==> config.mk <==
export PLATFORM = asap7
export DESIGN_NAME = alu_ctrl_sequencer_flat
export DESIGN_NICKNAME = d
export VERILOG_FILES = /design/src/rtl/alu_ctrl_sequencer_if.sv /design/src/rtl/alu_ctrl_sequencer.sv /design/src/flat_wrapper.sv
export SDC_FILE = /design/constraint.sdc
export NUM_CORES = 1
export LEC_CHECK = 0
export ABC_AREA = 1
export BUFFER_PORTS_ARGS = -buffer_cell BUFx4_ASAP7_75t_R
export CAP_MARGIN = 30
export CORE_MARGIN = 1.2
export CORE_UTILIZATION = 40
export CORNER = BC
export DETAILED_ROUTE_END_ITERATION = 8
export PLACE_DENSITY = 0.68
export REMOVE_ABC_BUFFERS = 1
export SLEW_MARGIN = 10
export SYNTH_ARGS = -nofsm -noshare
export SYNTH_HDL_FRONTEND = slang
export SYNTH_SLANG_ARGS = --single-unit
==> constraint.sdc <==
# times in ps, capacitances in fF
create_clock -name clock -period 210 [get_ports clock]
set_input_delay 21 -clock clock [delete_from_list [all_inputs] [get_ports clock]]
set_output_delay 21 -clock clock [all_outputs]
set_load 5 [all_outputs]
==> src/rtl/alu_ctrl_sequencer_if.sv <==
// ALU control-step interface: instruction inputs from memory/IR and the
// datapath enables, register-select controls and one-hot ALU strobes.
interface alu_ctrl_sequencer_if;
   logic        run;
   logic        mem_ready;
   logic [31:0] ir;
   logic        PCout, PCin, MARin, MDRin, MDRout, Read, IRin;
   logic        Yin, Zin, Zlowout, Zhighout, LOin, HIin;
   logic        Gra, Grb, Grc, Rin, Rout;
   logic [13:0] alu_op;
   logic        busy;
   logic        fault;

   modport master (
      input  run, mem_ready, ir,
      output PCout, PCin, MARin, MDRin, MDRout, Read, IRin,
      output Yin, Zin, Zlowout, Zhighout, LOin, HIin,
      output Gra, Grb, Grc, Rin, Rout, alu_op, busy, fault
   );

   modport slave (
      output run, mem_ready, ir,
      input  PCout, PCin, MARin, MDRin, MDRout, Read, IRin,
      input  Yin, Zin, Zlowout, Zhighout, LOin, HIin,
      input  Gra, Grb, Grc, Rin, Rout, alu_op, busy, fault
   );
endinterface

==> src/rtl/alu_ctrl_sequencer.sv <==
// Control-step sequencer for ALU-class instructions: fetch, decode, then step
// the Y/Z/HI/LO/register-file enables with a one-hot ALU strobe.
module alu_ctrl_sequencer #(
   parameter int MEM_TIMEOUT = 16
) (
   input  logic                        clock,
   input  logic                        clear_n,
   alu_ctrl_sequencer_if.master        bus
);

   typedef enum logic [3:0] {
      S_IDLE, S_T0, S_T1, S_T2, S_T3, S_T4, S_T5, S_T6, S_FAULT
   } state_t;

   state_t      state_q, state_d;
   logic [4:0]  cnt_q, cnt_d;
   logic [13:0] op_q, op_d;
   logic [13:0] dec;
   logic        unary;
   logic        muldiv;

   always_comb begin
      dec = '0;
      case (bus.ir[31:27])
         5'b00011: dec[0]  = 1'b1;
         5'b00100: dec[1]  = 1'b1;
         5'b01111: dec[2]  = 1'b1;
         5'b10000: dec[3]  = 1'b1;
         5'b01010: dec[4]  = 1'b1;
         5'b01011: dec[5]  = 1'b1;
         5'b00101: dec[6]  = 1'b1;
         5'b00110: dec[7]  = 1'b1;
         5'b00111: dec[8]  = 1'b1;
         5'b01000: dec[9]  = 1'b1;
         5'b01001: dec[10] = 1'b1;
         5'b10001: dec[11] = 1'b1;
         5'b10010: dec[12] = 1'b1;
         default:  dec     = '0;
      endcase
   end

   assign unary  = dec[11] | dec[12];
   assign muldiv = op_q[2] | op_q[3];

   // The opcode is latched in T3 so later steps never depend on ir again.
   always_comb begin
      state_d = state_q;
      cnt_d   = cnt_q;
      op_d    = op_q;
      case (state_q)
         S_IDLE: if (bus.run) state_d = S_T0;
         S_T0: begin
            state_d = S_T1;
            cnt_d   = '0;
         end
         S_T1: begin
            if (bus.mem_ready) begin
               state_d = S_T2;
            end else if (cnt_q == 5'(MEM_TIMEOUT - 1)) begin
               state_d = S_FAULT;
               cnt_d   = 5'(MEM_TIMEOUT);
            end else if (cnt_q != 5'h1F) begin
               cnt_d = cnt_q + 5'd1;
            end
         end
         S_T2: state_d = S_T3;
         S_T3: begin
            op_d = dec;
            if (dec == '0)  state_d = S_FAULT;
            else if (unary) state_d = S_T5;
            else            state_d = S_T4;
         end
         S_T4: state_d = S_T5;
         S_T5: begin
            if (muldiv)       state_d = S_T6;
            else if (bus.run) state_d = S_T0;
            else              state_d = S_IDLE;
         end
         S_T6:    state_d = bus.run ? S_T0 : S_IDLE;
         S_FAULT: state_d = S_FAULT;
         default: state_d = S_IDLE;
      endcase
   end

   always_ff @(posedge clock or negedge clear_n) begin
      if (!clear_n) begin
         state_q <= S_IDLE;
         cnt_q   <= '0;
         op_q    <= '0;
      end else begin
         state_q <= state_d;
         cnt_q   <= cnt_d;
         op_q    <= op_d;
      end
   end

   // Counter is zero only on the first T1 cycle, which is where PC is reloaded.
   always_comb begin
      bus.PCout    = 1'b0;
      bus.PCin     = 1'b0;
      bus.MARin    = 1'b0;
      bus.MDRin    = 1'b0;
      bus.MDRout   = 1'b0;
      bus.Read     = 1'b0;
      bus.IRin     = 1'b0;
      bus.Yin      = 1'b0;
      bus.Zin      = 1'b0;
      bus.Zlowout  = 1'b0;
      bus.Zhighout = 1'b0;
      bus.LOin     = 1'b0;
      bus.HIin     = 1'b0;
      bus.Gra      = 1'b0;
      bus.Grb      = 1'b0;
      bus.Grc      = 1'b0;
      bus.Rin      = 1'b0;
      bus.Rout     = 1'b0;
      bus.alu_op   = '0;
      bus.busy     = (state_q != S_IDLE) && (state_q != S_FAULT);
      bus.fault    = (state_q == S_FAULT);
      case (state_q)
         S_T0: begin
            bus.PCout      = 1'b1;
            bus.MARin      = 1'b1;
            bus.alu_op[13] = 1'b1;
            bus.Zin        = 1'b1;
         end
         S_T1: begin
            bus.Zlowout = 1'b1;
            bus.PCin    = (cnt_q == 5'd0);
            bus.Read    = 1'b1;
            bus.MDRin   = 1'b1;
         end
         S_T2: begin
            bus.MDRout = 1'b1;
            bus.IRin   = 1'b1;
         end
         S_T3: begin
            if (dec != '0) begin
               bus.Grb  = 1'b1;
               bus.Rout = 1'b1;
               if (unary) begin
                  bus.alu_op = dec;
                  bus.Zin    = 1'b1;
               end else begin
                  bus.Yin = 1'b1;
               end
            end
         end
         S_T4: begin
            bus.Grc    = 1'b1;
            bus.Rout   = 1'b1;
            bus.alu_op = op_q;
            bus.Zin    = 1'b1;
         end
         S_T5: begin
            bus.Zlowout = 1'b1;
            if (muldiv) begin
               bus.LOin = 1'b1;
            end else begin
               bus.Gra = 1'b1;
               bus.Rin = 1'b1;
            end
         end
         S_T6: begin
            bus.Zhighout = 1'b1;
            bus.HIin     = 1'b1;
         end
         default: ;
      endcase
   end

endmodule
==> src/flat_wrapper.sv <==
// flat-port wrapper written by rule: the top's interface ports become plain ports
module alu_ctrl_sequencer_flat 
#(
   parameter int MEM_TIMEOUT = 16
)
  (clock, clear_n, bus_run, bus_mem_ready, bus_ir, bus_PCout, bus_PCin, bus_MARin, bus_MDRin, bus_MDRout, bus_Read, bus_IRin, bus_Yin, bus_Zin, bus_Zlowout, bus_Zhighout, bus_LOin, bus_HIin, bus_Gra, bus_Grb, bus_Grc, bus_Rin, bus_Rout, bus_alu_op, bus_busy, bus_fault);
  alu_ctrl_sequencer_if bus_i ();
  input  logic clock;
  input  logic clear_n;
  input wire logic [$bits(bus_i.run)-1:0] bus_run;
  input wire logic [$bits(bus_i.mem_ready)-1:0] bus_mem_ready;
  input wire logic [$bits(bus_i.ir)-1:0] bus_ir;
  output wire logic [$bits(bus_i.PCout)-1:0] bus_PCout;
  output wire logic [$bits(bus_i.PCin)-1:0] bus_PCin;
  output wire logic [$bits(bus_i.MARin)-1:0] bus_MARin;
  output wire logic [$bits(bus_i.MDRin)-1:0] bus_MDRin;
  output wire logic [$bits(bus_i.MDRout)-1:0] bus_MDRout;
  output wire logic [$bits(bus_i.Read)-1:0] bus_Read;
  output wire logic [$bits(bus_i.IRin)-1:0] bus_IRin;
  output wire logic [$bits(bus_i.Yin)-1:0] bus_Yin;
  output wire logic [$bits(bus_i.Zin)-1:0] bus_Zin;
  output wire logic [$bits(bus_i.Zlowout)-1:0] bus_Zlowout;
  output wire logic [$bits(bus_i.Zhighout)-1:0] bus_Zhighout;
  output wire logic [$bits(bus_i.LOin)-1:0] bus_LOin;
  output wire logic [$bits(bus_i.HIin)-1:0] bus_HIin;
  output wire logic [$bits(bus_i.Gra)-1:0] bus_Gra;
  output wire logic [$bits(bus_i.Grb)-1:0] bus_Grb;
  output wire logic [$bits(bus_i.Grc)-1:0] bus_Grc;
  output wire logic [$bits(bus_i.Rin)-1:0] bus_Rin;
  output wire logic [$bits(bus_i.Rout)-1:0] bus_Rout;
  output wire logic [$bits(bus_i.alu_op)-1:0] bus_alu_op;
  output wire logic [$bits(bus_i.busy)-1:0] bus_busy;
  output wire logic [$bits(bus_i.fault)-1:0] bus_fault;
  assign bus_i.run = bus_run;
  assign bus_i.mem_ready = bus_mem_ready;
  assign bus_i.ir = bus_ir;
  assign bus_PCout = bus_i.PCout;
  assign bus_PCin = bus_i.PCin;
  assign bus_MARin = bus_i.MARin;
  assign bus_MDRin = bus_i.MDRin;
  assign bus_MDRout = bus_i.MDRout;
  assign bus_Read = bus_i.Read;
  assign bus_IRin = bus_i.IRin;
  assign bus_Yin = bus_i.Yin;
  assign bus_Zin = bus_i.Zin;
  assign bus_Zlowout = bus_i.Zlowout;
  assign bus_Zhighout = bus_i.Zhighout;
  assign bus_LOin = bus_i.LOin;
  assign bus_HIin = bus_i.HIin;
  assign bus_Gra = bus_i.Gra;
  assign bus_Grb = bus_i.Grb;
  assign bus_Grc = bus_i.Grc;
  assign bus_Rin = bus_i.Rin;
  assign bus_Rout = bus_i.Rout;
  assign bus_alu_op = bus_i.alu_op;
  assign bus_busy = bus_i.busy;
  assign bus_fault = bus_i.fault;
  alu_ctrl_sequencer #(.MEM_TIMEOUT(MEM_TIMEOUT)) u_core (.clock(clock), .clear_n(clear_n), .bus(bus_i));
endmodule
==> results of run 1 <==
==> logic make-up after synthesis <==
logic type / Yosys count / synth area share (%)
compound gates: 31 / 14.4
buf+inv: 53 / 12.3
simple gates: 94 / 37.2
xor+xnor: 1 / 0.676
other cells: 1 / 0.184
flops: 22 / 35.2
==> cell type report <==
| cell class | instances | area, um^2 | area share (%) |
|---|---|---|---|
| multi-input combinational | 126 | 12.8 | 38.4 |
| clock buffer | 4 | 0.394 | 1.18 |
| inverter | 39 | 1.81 | 5.41 |
| tap | 54 | 1.57 | 4.71 |
| timing repair buffer | 69 | 7.52 | 22.5 |
| sequential | 22 | 8.34 | 24.9 |
| tie | 22 | 0.962 | 2.88 |
==> per-stage QoR <==
| step | hold WS (ps) | util (%) | instance area, um^2 | instances | power [mW] |
|---|---|---|---|---|---|
| 6_report | 9.05 | 60.2 | 33.4 | 336 | 0.974 |
| 5_1_grt | 8.11 | 60.2 | 33.4 | 336 | 1.01 |
| 4_1_cts | 9.65 | 58.0 | 32.2 | 331 | 0.942 |
| 3_5_place_dp | 30.1 | 54.0 | 30.0 | 312 | 0.782 |
| 3_3_place_gp | 30.1 | 54.0 | 30.0 | 312 | 0.781 |
| 2_1_floorplan | 4.10 | - | 23.5 | 209 | 0.612 |
==> path summary, 6_finish.rpt <==
check                                     to  slack, ps  cells after the start
setup / recovery              bus_alu_op[11]         -5                      6
hold / removal               u_core.op_q[10]          9                      3
setup reg to reg           u_core.state_q[3]         16                      9
hold reg to reg              u_core.op_q[11]         49                      2
max in group asynchronous     u_core.op_q[8]        163                      4
min in group clock            u_core.op_q[9]         16                      3
==> where the power goes <==
group | internal (mW) | switching [mW]
registers | 0.169 | 0.0269
logic | 0.297 | 0.390
clock network | 0.0410 | 0.0502
==> cells in the mapped netlist <==
| master | count |
|---|---|
| NAND2x2 | 2 |
| INVx1 | 35 |
| NOR2x1 | 27 |
| AND3x1 | 18 |
| AOI21x1 | 6 |
| TIEHIx1 | 1 |
| AND5x1 | 1 |
| NAND3x1 | 4 |
| NOR3x1 | 1 |
| AND2x2 | 7 |
| AO22x1 | 9 |
| NOR2x2 | 1 |
| INVx4 | 1 |
| OAI21x1 | 4 |
| NAND2x1 | 26 |
| OA211x2 | 1 |
| INVx2 | 3 |
| OR4x1 | 3 |
| BUFx2 | 11 |
| OR2x2 | 4 |
| AO21x1 | 11 |
| DFFASRHQNx1 | 22 |
| BUFx6f | 1 |
| BUFx3 | 2 |
| XOR2x2 | 1 |
==> sequential cells by signal (all words and copies together) (netlist names) <==
register and flops:
u_core.op_q 13, u_core.cnt_q 5, u_core.state_q 4
==> layout by cell type (no fill, tap or decap), drive strengths merged, types with 6 or more instances in the layout <==
cell type  synthesis  routed
AND2               7       7
AND3              18      18
AO21              11      11
AO22               9       9
AOI21              6       6
BUF               14      73
DFFASRHQN         22      22
INV               39      39
NAND2             28      28
NOR2              28      28
TIEHI              1      22
==> timing repair <==
item	CTS	global route
setup buffers	11	5
hold endpoints to repair	22	0
hold buffers	3	0
resized for setup	24	29
setup endpoints to repair	20	25
pin swaps	5	5
cloned	1	0
==> worst reg2reg max path: stages, from the launching register on <==
cell and delay, ps:
DFFASRHQNx1 53, BUFx3 23, NAND2x1 15, NOR2x2 11, BUFx3 19, NAND2x2 11, INVx1 11, NAND2x1 16
NAND2x1 14, AOI21x1 11
==> layer usage <==
metal,vias to the layer above,share of wire (%),GRT usage [%]
M7,-,0,0
M6,0,0,0
M5,0,3.2,2.01
M4,23,8.3,1.53
M3,102,49,12.7
M2,1014,40,14.5
M1,762,-,-
==> flow_metrics.env, run 1 <==
export IMPL_drt_pass1_iter_count=2
export IMPL_clkSlewWorstSetupHoldPaths_ps=29
export IMPL_clkSinkCount=22
export IMPL_ys_warn_count=1
export IMPL_cts_tree="done"
export IMPL_dr_wl_m3_um=245
export IMPL_clockRootBuffer="BUFx2"
export IMPL_dp_slack_ps=19.7
export IMPL_rsz0062_at_grt="yes"
export IMPL_gp_congestion=0.540
export IMPL_drt_total_wl_um=505
export IMPL_yosysTopAreaCell="DFFASRHQNx1"
export IMPL_port_buffers=42
export IMPL_worstSetupStartpoint="u_core.state_q[1]"
export IMPL_rr_startpoint="u_core.state_q[2]"
export IMPL_syn_area_um2=23.7
export IMPL_critPathKind="reg -> out"
export IMPL_worst_path_buf_inv=2
export IMPL_routed_wl_m4_um=42
export IMPL_setup_violations=5
export IMPL_clock_latency_ps=35
export IMPL_die_y_um=10.1
export IMPL_ys_ff_latch=22
export IMPL_clock_fmax_mhz=4660
export IMPL_dr_first_iter_drc_count=15
export IMPL_num_io_pins=70
export IMPL_grt_max_degree=21
export IMPL_tns_ps=-18.4
export IMPL_fin_ws_ps=-4.79
export IMPL_diodes=0
export IMPL_max_slew_margin_pct=87.3
export IMPL_dieArea_um2=102
export IMPL_fillers=329
export IMPL_grt_pass1_wl_um=827
export IMPL_netlist_area_leader_share_pct=35.2
export IMPL_num_vias=1901
export IMPL_outcome="finished with violations"
export IMPL_detail_route_antenna_nets=0
export IMPL_synth_yosys_seq_area_share_pct=35.2
export IMPL_fin_skew_ps=2.75
export IMPL_htreeDepth=1
export IMPL_drc=0
export IMPL_cp_end_kind="output port"
export IMPL_synth_area_leaders="DFFASRHQNx1, NOR2x1, NAND2x1"
export IMPL_startpoint_type="flip-flop"
export IMPL_cts_path_max_buffers=2
export IMPL_syn_inst=202
export IMPL_syn_area_per_cell_um2=0.117
export IMPL_worstPathArrival_ps=194
export IMPL_m2Wirelength_um=201
export IMPL_start_util_pct=42.7
export IMPL_synth_cell_types=25
export IMPL_critical_path_peak_fanout=5
export IMPL_grt_usage_pct=6.33
export IMPL_hpwlAfterDp_um=387
export IMPL_critPathMaxStageDelay_ps=54
export IMPL_first_global_vias=1820
export IMPL_layout_drive_gt1_share_pct=36.5
export IMPL_worst_path_dominant_cell_family="simple AND/OR/NAND/NOR gates"
export IMPL_die_w_um=10.1
export IMPL_post_drt_via_cell_ratio=5.66
export IMPL_hold_viol=0
export IMPL_hold_class="in -> async"
export IMPL_failed_checks="setup timing"
export IMPL_irDropWorstVdd_mv=6.57
export IMPL_cap_violations=0
export IMPL_grt_overflow_total=0
export IMPL_path_cells="INVx4 > OR4x2 > NOR2x1 > AND2x2 > AO21x1 > BUFx6f"
export IMPL_finalCritPeriodShare_pct=102
export IMPL_fp_coreArea_um2=55.5
export IMPL_nNetsFinal=319
export IMPL_worst_pin_slew_ps=40.5
export IMPL_crit_path_top_delay_cell="DFFASRHQNx1"
export IMPL_cellPowerDensity_nw_per_um2=29100
export IMPL_rows=27
export IMPL_wl_per_cell_um=1.50
export IMPL_required_ps=189
export IMPL_syn2layout_area_growth_pct=40.9
export IMPL_fin_crit_ps=215
export IMPL_cts_inserted_buffers=3
export IMPL_cellLeakagePower_nw=20.7
export IMPL_report_final_slew_viol_count=0
Power figures use the tool's default switching activity.
==> inputs of run 2 (changes only) <==
--- a/config.mk
+++ b/config.mk
@@ -5,14 +5,14 @@
 export SDC_FILE = /design/constraint.sdc
 export NUM_CORES = 1
 export LEC_CHECK = 0
-export ABC_AREA = 1
+export ABC_AREA = 0
 export BUFFER_PORTS_ARGS = -buffer_cell BUFx4_ASAP7_75t_R
 export CAP_MARGIN = 30
 export CORE_MARGIN = 1.2
 export CORE_UTILIZATION = 40
 export CORNER = BC
 export DETAILED_ROUTE_END_ITERATION = 8
-export PLACE_DENSITY = 0.68
+export PLACE_DENSITY = 0.69
 export REMOVE_ABC_BUFFERS = 1
 export SLEW_MARGIN = 10
 export SYNTH_ARGS = -nofsm -noshare
==> run 2 against run 1 <==
Effect of this change: the run still ends with setup timing unresolved; via count down 9.5%; final area down 8.7%; sequential share of layout area up 2.4 points; global-route usage up 0.074 points; worst setup slack worse by 1.2 ps; power down 4.2%; sequential power up 36%; flip-flop and latch count unchanged; die area down 9.5%; largest cell class unchanged; final cell count down 15%; non-clock buffer count up 1.
==> flow_metrics.env, run 2 <==
export IMPL_cellPowerDensity_nw_per_um2=30600
export IMPL_fin_cells=284
export IMPL_irDropWorstVdd_mv=5.72
export IMPL_hpwlAfterDp_um=354
export IMPL_critical_path_endpoint="bus_alu_op[4]"
export IMPL_required_ps=189
export IMPL_yosysMostFrequentCell="DFFASRHQNx1"
export IMPL_critical_path_peak_fanout=5
export IMPL_clock_fmax_mhz=4630
export IMPL_dp_cells=261
export IMPL_fin_area_um2=30.5
export IMPL_worstPathArrival_ps=195
export IMPL_fillers=276
export IMPL_gp_congestion=0.520
export IMPL_num_vias=1721
export IMPL_dpl_instance_area_um2=26.9
export IMPL_synth_yosys_seq_area_share_pct=40.1
export IMPL_synthAdderAreaFrac_pct=0
export IMPL_synthTopCellsByCount="DFFASRHQNx1, INVx1, NOR2x1"
export IMPL_detail_route_antenna_nets=0
export IMPL_setup_violations=14
export IMPL_grt_pass1_wl_um=757
export IMPL_syn_area_um2=20.8
export IMPL_nNetsFinal=270
export IMPL_fp_coreArea_um2=50.0
export IMPL_diodes=0
export IMPL_clkSlewWorstSetupHoldPaths_ps=26
export IMPL_clkSinkCount=22
export IMPL_cts_path_max_buffers=2
export IMPL_layout_drive_gt1_share_pct=47.8
export IMPL_worstSetupStartpoint="u_core.state_q[2]"
export IMPL_final_cell_mix="BUFx4, BUFx3, DFFASRHQNx1, TIEHIx1, BUFx6f"
export IMPL_drc=0
export IMPL_critPathKind="reg -> out"
export IMPL_hold_viol=0
export IMPL_rows=26
export IMPL_htreeDepth=1
export IMPL_ys_async_sr_fraction_pct=100
export IMPL_synth_comb_area_leader="simple AND/OR/NAND/NOR gates"
export IMPL_grt_max_degree=23
export IMPL_die_y_um=9.61
export IMPL_clock_latency_ps=35
export IMPL_worst_r2r_cell_count=7
export IMPL_ys_warn_count=1
export IMPL_rsz0062_at_grt="yes"
export IMPL_report_final_slew_viol_count=0
export IMPL_yosysTopAreaCell="DFFASRHQNx1"
export IMPL_cts_tree="done"
export IMPL_top_register="u_core.op_q"
export IMPL_clockRootBuffer="BUFx2"
export IMPL_timing_rr_end="u_core.cnt_q[2]"
export IMPL_syn2layout_area_growth_pct=46.8
export IMPL_largest_reg_flops=13
export IMPL_ys_ff_latch=22
export IMPL_outcome="finished with violations"
export IMPL_finalCritPeriodShare_pct=103
export IMPL_synth_cell_types=33
export IMPL_finalHoldWorstSlack_ps=7.57
export IMPL_fin_ws_ps=-5.94
export IMPL_wl_per_cell_um=1.64
export IMPL_reg2reg_slack_ps=17
export IMPL_die_w_um=9.61
export IMPL_fin_crit_ps=216
export IMPL_dp_slack_ps=17.1
export IMPL_syn_area_per_cell_um2=0.137
export IMPL_ys_flop_type="DFFASRHQNx1"
export IMPL_grt_usage_pct=6.40
export IMPL_synthSimpleGateAreaFrac_pct=29.0
export IMPL_drt_total_wl_um=466
export IMPL_tns_ps=-61.0
export IMPL_cts_inserted_buffers=3
export IMPL_post_drt_via_cell_ratio=6.06
export IMPL_start_util_pct=41.5
export IMPL_synth_compound_area_share_pct=18.4
export IMPL_grt_overflow_total=0
export IMPL_netlist_area_leader_share_pct=40.1
export IMPL_synth_area_leaders="DFFASRHQNx1, OAI22x1, NOR2x1"
export IMPL_num_io_pins=70
export IMPL_max_slew_margin_pct=84.7
export IMPL_startpoint_type="flip-flop"
export IMPL_port_buffers=42
export IMPL_first_global_vias=1662
export IMPL_dieArea_um2=92.3
export IMPL_fin_skew_ps=2.68
export IMPL_top_regs="u_core.op_q (13), u_core.cnt_q (5), u_core.state_q (4)"
export IMPL_failed_checks="setup timing"
export IMPL_drt_pass1_iter_count=3
export IMPL_cap_violations=0
export IMPL_dr_first_iter_drc_count=29
export IMPL_cp_end_kind="output port"
export IMPL_cellLeakagePower_nw=18.6
export IMPL_worst_pin_slew_ps=48.8
export IMPL_syn_inst=152
export IMPL_hold_class="in -> reg"
export IMPL_yosys_area_share_xor_xnor_pct=2.38
export IMPL_rr_startpoint="u_core.state_q[0]"
## run 2: power by group
part | leakage, nW | internal (mW) | switching, mW
combinational | 16.2 | 0.300 | 0.302
sequential | 2.28 | 0.199 | 0.0673
clock | 0.130 | 0.0196 | 0.0456
total | 18.6 | 0.518 | 0.415
## run 2: critical path: stages (launching register included)
cell and delay (ps):
DFFASRHQNx1 50, BUFx3 20, OR4x2 40, BUFx6f 21
NOR2x2 9, BUFx6f 14
## run 2: cells by family (layout without fill, tap and decap cells)
logic type / Yosys count / after routing
simple gates: 64 / 64
compound gates: 31 / 31
buf+inv: 31 / 90
flops: 22 / 22
xor+xnor: 3 / 3
other cells: 1 / 22
## run 2: worst min-delay path by stage
| stage | from | to | slack, ps | cells after the start |
|---|---|---|---|---|
| after detailed placement | clear_n | u_core.state_q[0] | 29 | 1 |
| after global routing | bus_ir[29] | u_core.op_q[8] | 7 | 2 |
| final | bus_ir[29] | u_core.op_q[8] | 8 | 2 |
| after global placement | clear_n | u_core.state_q[0] | 30 | 1 |
| after floorplan | clear_n | u_core.cnt_q[0] | 4 | 0 |
| after CTS | clear_n | u_core.state_q[0] | 0.7 | 2 |
## run 2: metrics by stage
stage,util [%],power [mW]
floorplan,-,0.605
global placement,53.8,0.758
detailed placement,53.8,0.762
CTS,58.9,0.898
global route,61.0,0.966
finish,61.0,0.933
## run 2: timing repair
| action | 4_1_cts | 5_1_grt |
|---|---|---|
| hold buffers | 1 | 1 |
| cloned | 1 | 0 |
| setup buffers | 14 | 3 |
| pin swaps | 6 | 3 |
| endpoints found under the hold margin | 22 | 1 |
| setup endpoints to repair | 20 | 23 |
| resized for setup | 37 | 20 |
## run 2: area by class of cell
class,count,area [um^2],area share (%)
clock buffer,3,0.219,0.716
inverter,17,0.787,2.58
multi-input combinational,98,11.1,36.2
sequential,22,8.34,27.3
tap,52,1.52,4.97
tie,22,0.962,3.15
timing repair buffer,70,7.65,25.1
## run 2: routing by layer
layer  part of all wire (%)  routed length [um]  global-route usage [%]  vias to the layer above
M1                        -                   -                       -                      659
M2                       34                 160                    12.6                      921
M3                       53                 247                    14.2                      109
M4                      7.7                  36                    1.63                       32
M5                      4.5                  21                    2.46                        0
M6                        0                   0                       0                        0
M7                        0                   0                       0                        -
==> inputs of run 3 (changes only) <==
--- a/config.mk
+++ b/config.mk
@@ -8,11 +8,13 @@
 export ABC_AREA = 0
 export BUFFER_PORTS_ARGS = -buffer_cell BUFx4_ASAP7_75t_R
 export CAP_MARGIN = 30
+export CELL_PAD_IN_SITES_DETAIL_PLACEMENT = 1
+export CELL_PAD_IN_SITES_GLOBAL_PLACEMENT = 2
 export CORE_MARGIN = 1.2
-export CORE_UTILIZATION = 40
+export CORE_UTILIZATION = 30
 export CORNER = BC
 export DETAILED_ROUTE_END_ITERATION = 8
-export PLACE_DENSITY = 0.69
+export PLACE_DENSITY_LB_ADDON = 0.1
 export REMOVE_ABC_BUFFERS = 1
 export SLEW_MARGIN = 10
 export SYNTH_ARGS = -nofsm -noshare
==> run 3 against run 2 <==
Effect of this change: the run still ends with setup timing unresolved; combinational power grew 6.6%; first-iteration DRC count is 3.4% higher; highest routed layer unchanged; fmax down 1.8%; clock-buffer cell count unchanged; clock power is 2% higher; power up 3.4%; wire length grew 14%; hold slack about the same.
==> flow_metrics.env, run 3 (same netlist as run 2, synthesis figures left out) <==
export IMPL_fillers=445
export IMPL_clock_latency_ps=36
export IMPL_cts_tree="done"
export IMPL_critPathKind="reg -> out"
export IMPL_dieArea_um2=115
export IMPL_max_slew_margin_pct=86.5
export IMPL_outcome="finished with violations"
export IMPL_fp_coreArea_um2=66.9
export IMPL_clockRootBuffer="BUFx2"
export IMPL_num_vias=1758
export IMPL_gp_congestion=0.525
export IMPL_layout_commonest_cell="BUFx6f"
export IMPL_fin_crit_ps=220
export IMPL_num_io_pins=70
export IMPL_path_cells="INVx1 > OR4x2 > BUFx3 > NOR2x1 > BUFx6f"
export IMPL_grt_overflow_total=0
export IMPL_critPathMaxStageDelay_ps=60
export IMPL_critical_path_peak_fanout=5
export IMPL_syn2layout_area_growth_pct=48.2
export IMPL_drt_pass1_iter_count=4
export IMPL_htreeDepth=1
export IMPL_startpoint_type="flip-flop"
export IMPL_irDropWorstVdd_mv=5.49
export IMPL_m2Wirelength_um=236
export IMPL_crit_path_top_delay_cell="DFFASRHQNx1"
export IMPL_die_y_um=10.7
export IMPL_top_regs="u_core.op_q (13), u_core.cnt_q (5), u_core.state_q (4)"
export IMPL_start_util_pct=31.1
export IMPL_diodes=0
export IMPL_wl_per_cell_um=1.79
export IMPL_routed_wl_m4_um=44
export IMPL_drt_total_wl_um=529
export IMPL_port_buffers=42
export IMPL_worst_path_dominant_cell_family="flip-flops"
export IMPL_rows=30
export IMPL_clkSlewWorstSetupHoldPaths_ps=28
export IMPL_grt_max_degree=22
export IMPL_required_ps=189
export IMPL_cts_inserted_buffers=3
export IMPL_reg2reg_slack_ps=4
export IMPL_report_final_slew_viol_count=0
export IMPL_drc=0
export IMPL_clkSinkCount=22
export IMPL_first_global_vias=1591
export IMPL_cp_end_kind="output port"
export IMPL_hold_viol=0
export IMPL_finalCritPeriodShare_pct=105
export IMPL_detail_route_antenna_nets=0
export IMPL_layout_drive_gt1_share_pct=44.9
export IMPL_tns_ps=-144
export IMPL_top_register="u_core.op_q"
export IMPL_cts_path_max_buffers=2
export IMPL_worstPathArrival_ps=199
export IMPL_cap_violations=0
export IMPL_worst_path_buf_inv=3
export IMPL_final_cell_mix="BUFx6f, BUFx3, DFFASRHQNx1, TIEHIx1, BUFx4"
export IMPL_largest_reg_flops=13
export IMPL_hold_class="in -> reg"
export IMPL_rsz0062_at_grt="yes"
export IMPL_failed_checks="setup timing"
export IMPL_total_power_mw=0.965
export IMPL_clock_fmax_mhz=4550
export IMPL_dr_wl_m3_um=232
export IMPL_hpwlAfterDp_um=410
export IMPL_nNetsFinal=274
export IMPL_die_w_um=10.7
export IMPL_dp_slack_ps=19.1
export IMPL_grt_pass1_wl_um=829
export IMPL_grt_usage_pct=5.67
export IMPL_cellLeakagePower_nw=19.1
export IMPL_setup_violations=22
export IMPL_dr_first_iter_drc_count=30
export IMPL_worst_pin_slew_ps=43.1
export IMPL_cellPowerDensity_nw_per_um2=31300
export IMPL_post_drt_via_cell_ratio=5.94
export IMPL_fin_skew_ps=3.68
export IMPL_fin_ws_ps=-9.94
[run 3: cell count changes in the layout (fill, tap and decap cells not counted)]
cell    change
AND3x1      +1
AND3x2      -1
AND4x1      -2
AND4x2      +2
BUFx2       +1
BUFx3       +1
BUFx4       -5
BUFx4f      +2
BUFx6f      +5
NOR2x1     +10
NOR2x2     -10
[run 3: timing repair]
action | 4_1_cts | 5_1_grt
resized for setup | 39 | 17
cloned | 0 | 1
hold endpoints to repair | 22 | 0
hold buffers | 3 | 0
endpoints found under the setup margin | 20 | 31
pin swaps | 7 | 3
setup buffers | 11 | 9
[run 3: per-layer routing]
metal,GRT usage (%),share of wire (%),up-vias
M1,-,-,668
M2,14.6,45,972
M3,9.84,44,95
M4,1.90,8.3,23
M5,1.45,3.0,0
M6,0,0,0
M7,0,0,-
[run 3: final cells by class]
cell class | instances | area [um^2] | share of cell area [%]
multi-input cells | 98 | 10.5 | 34.0
flip-flops and latches | 22 | 8.34 | 27.1
repair buffers | 74 | 8.27 | 26.8
well taps | 60 | 1.75 | 5.68
tie cells | 22 | 0.962 | 3.12
inverters | 17 | 0.787 | 2.56
clock buffers | 3 | 0.219 | 0.710
[run 3: per-stage QoR]
step | cell area (um^2) | hold WS, ps | instances | utilization, %
final | 30.8 | 7.60 | 296 | 46.0
after global routing | 30.8 | 5.38 | 296 | 46.0
after CTS | 29.5 | 6.28 | 286 | 44.0
after detailed placement | 27.2 | 29.4 | 269 | 40.6
after global placement | 27.2 | 29.4 | 269 | 40.6
after floorplan | 20.4 | 4.10 | 159 | -
[run 3: worst paths after layout]
| kind | depth (start not counted) | endpoint | from |
|---|---|---|---|
| worst max-delay path | 5 | bus_alu_op[2] | u_core.state_q[3] |
| worst min-delay path | 2 | u_core.op_q[8] | bus_ir[29] |
| worst max register to register | 7 | u_core.cnt_q[2] | u_core.state_q[3] |
| worst min register to register | 1 | u_core.op_q[1] | u_core.op_q[1] |
| max in group asynchronous | 4 | u_core.cnt_q[4] | clear_n |
| min in group asynchronous | 3 | u_core.state_q[1] | clear_n |
[run 3: where the power goes]
part,total (mW),internal (mW),switching (mW)
clock network,0.0662,0.0196,0.0465
registers,0.257,0.199,0.0579
logic,0.642,0.330,0.312
total,0.965,0.548,0.417
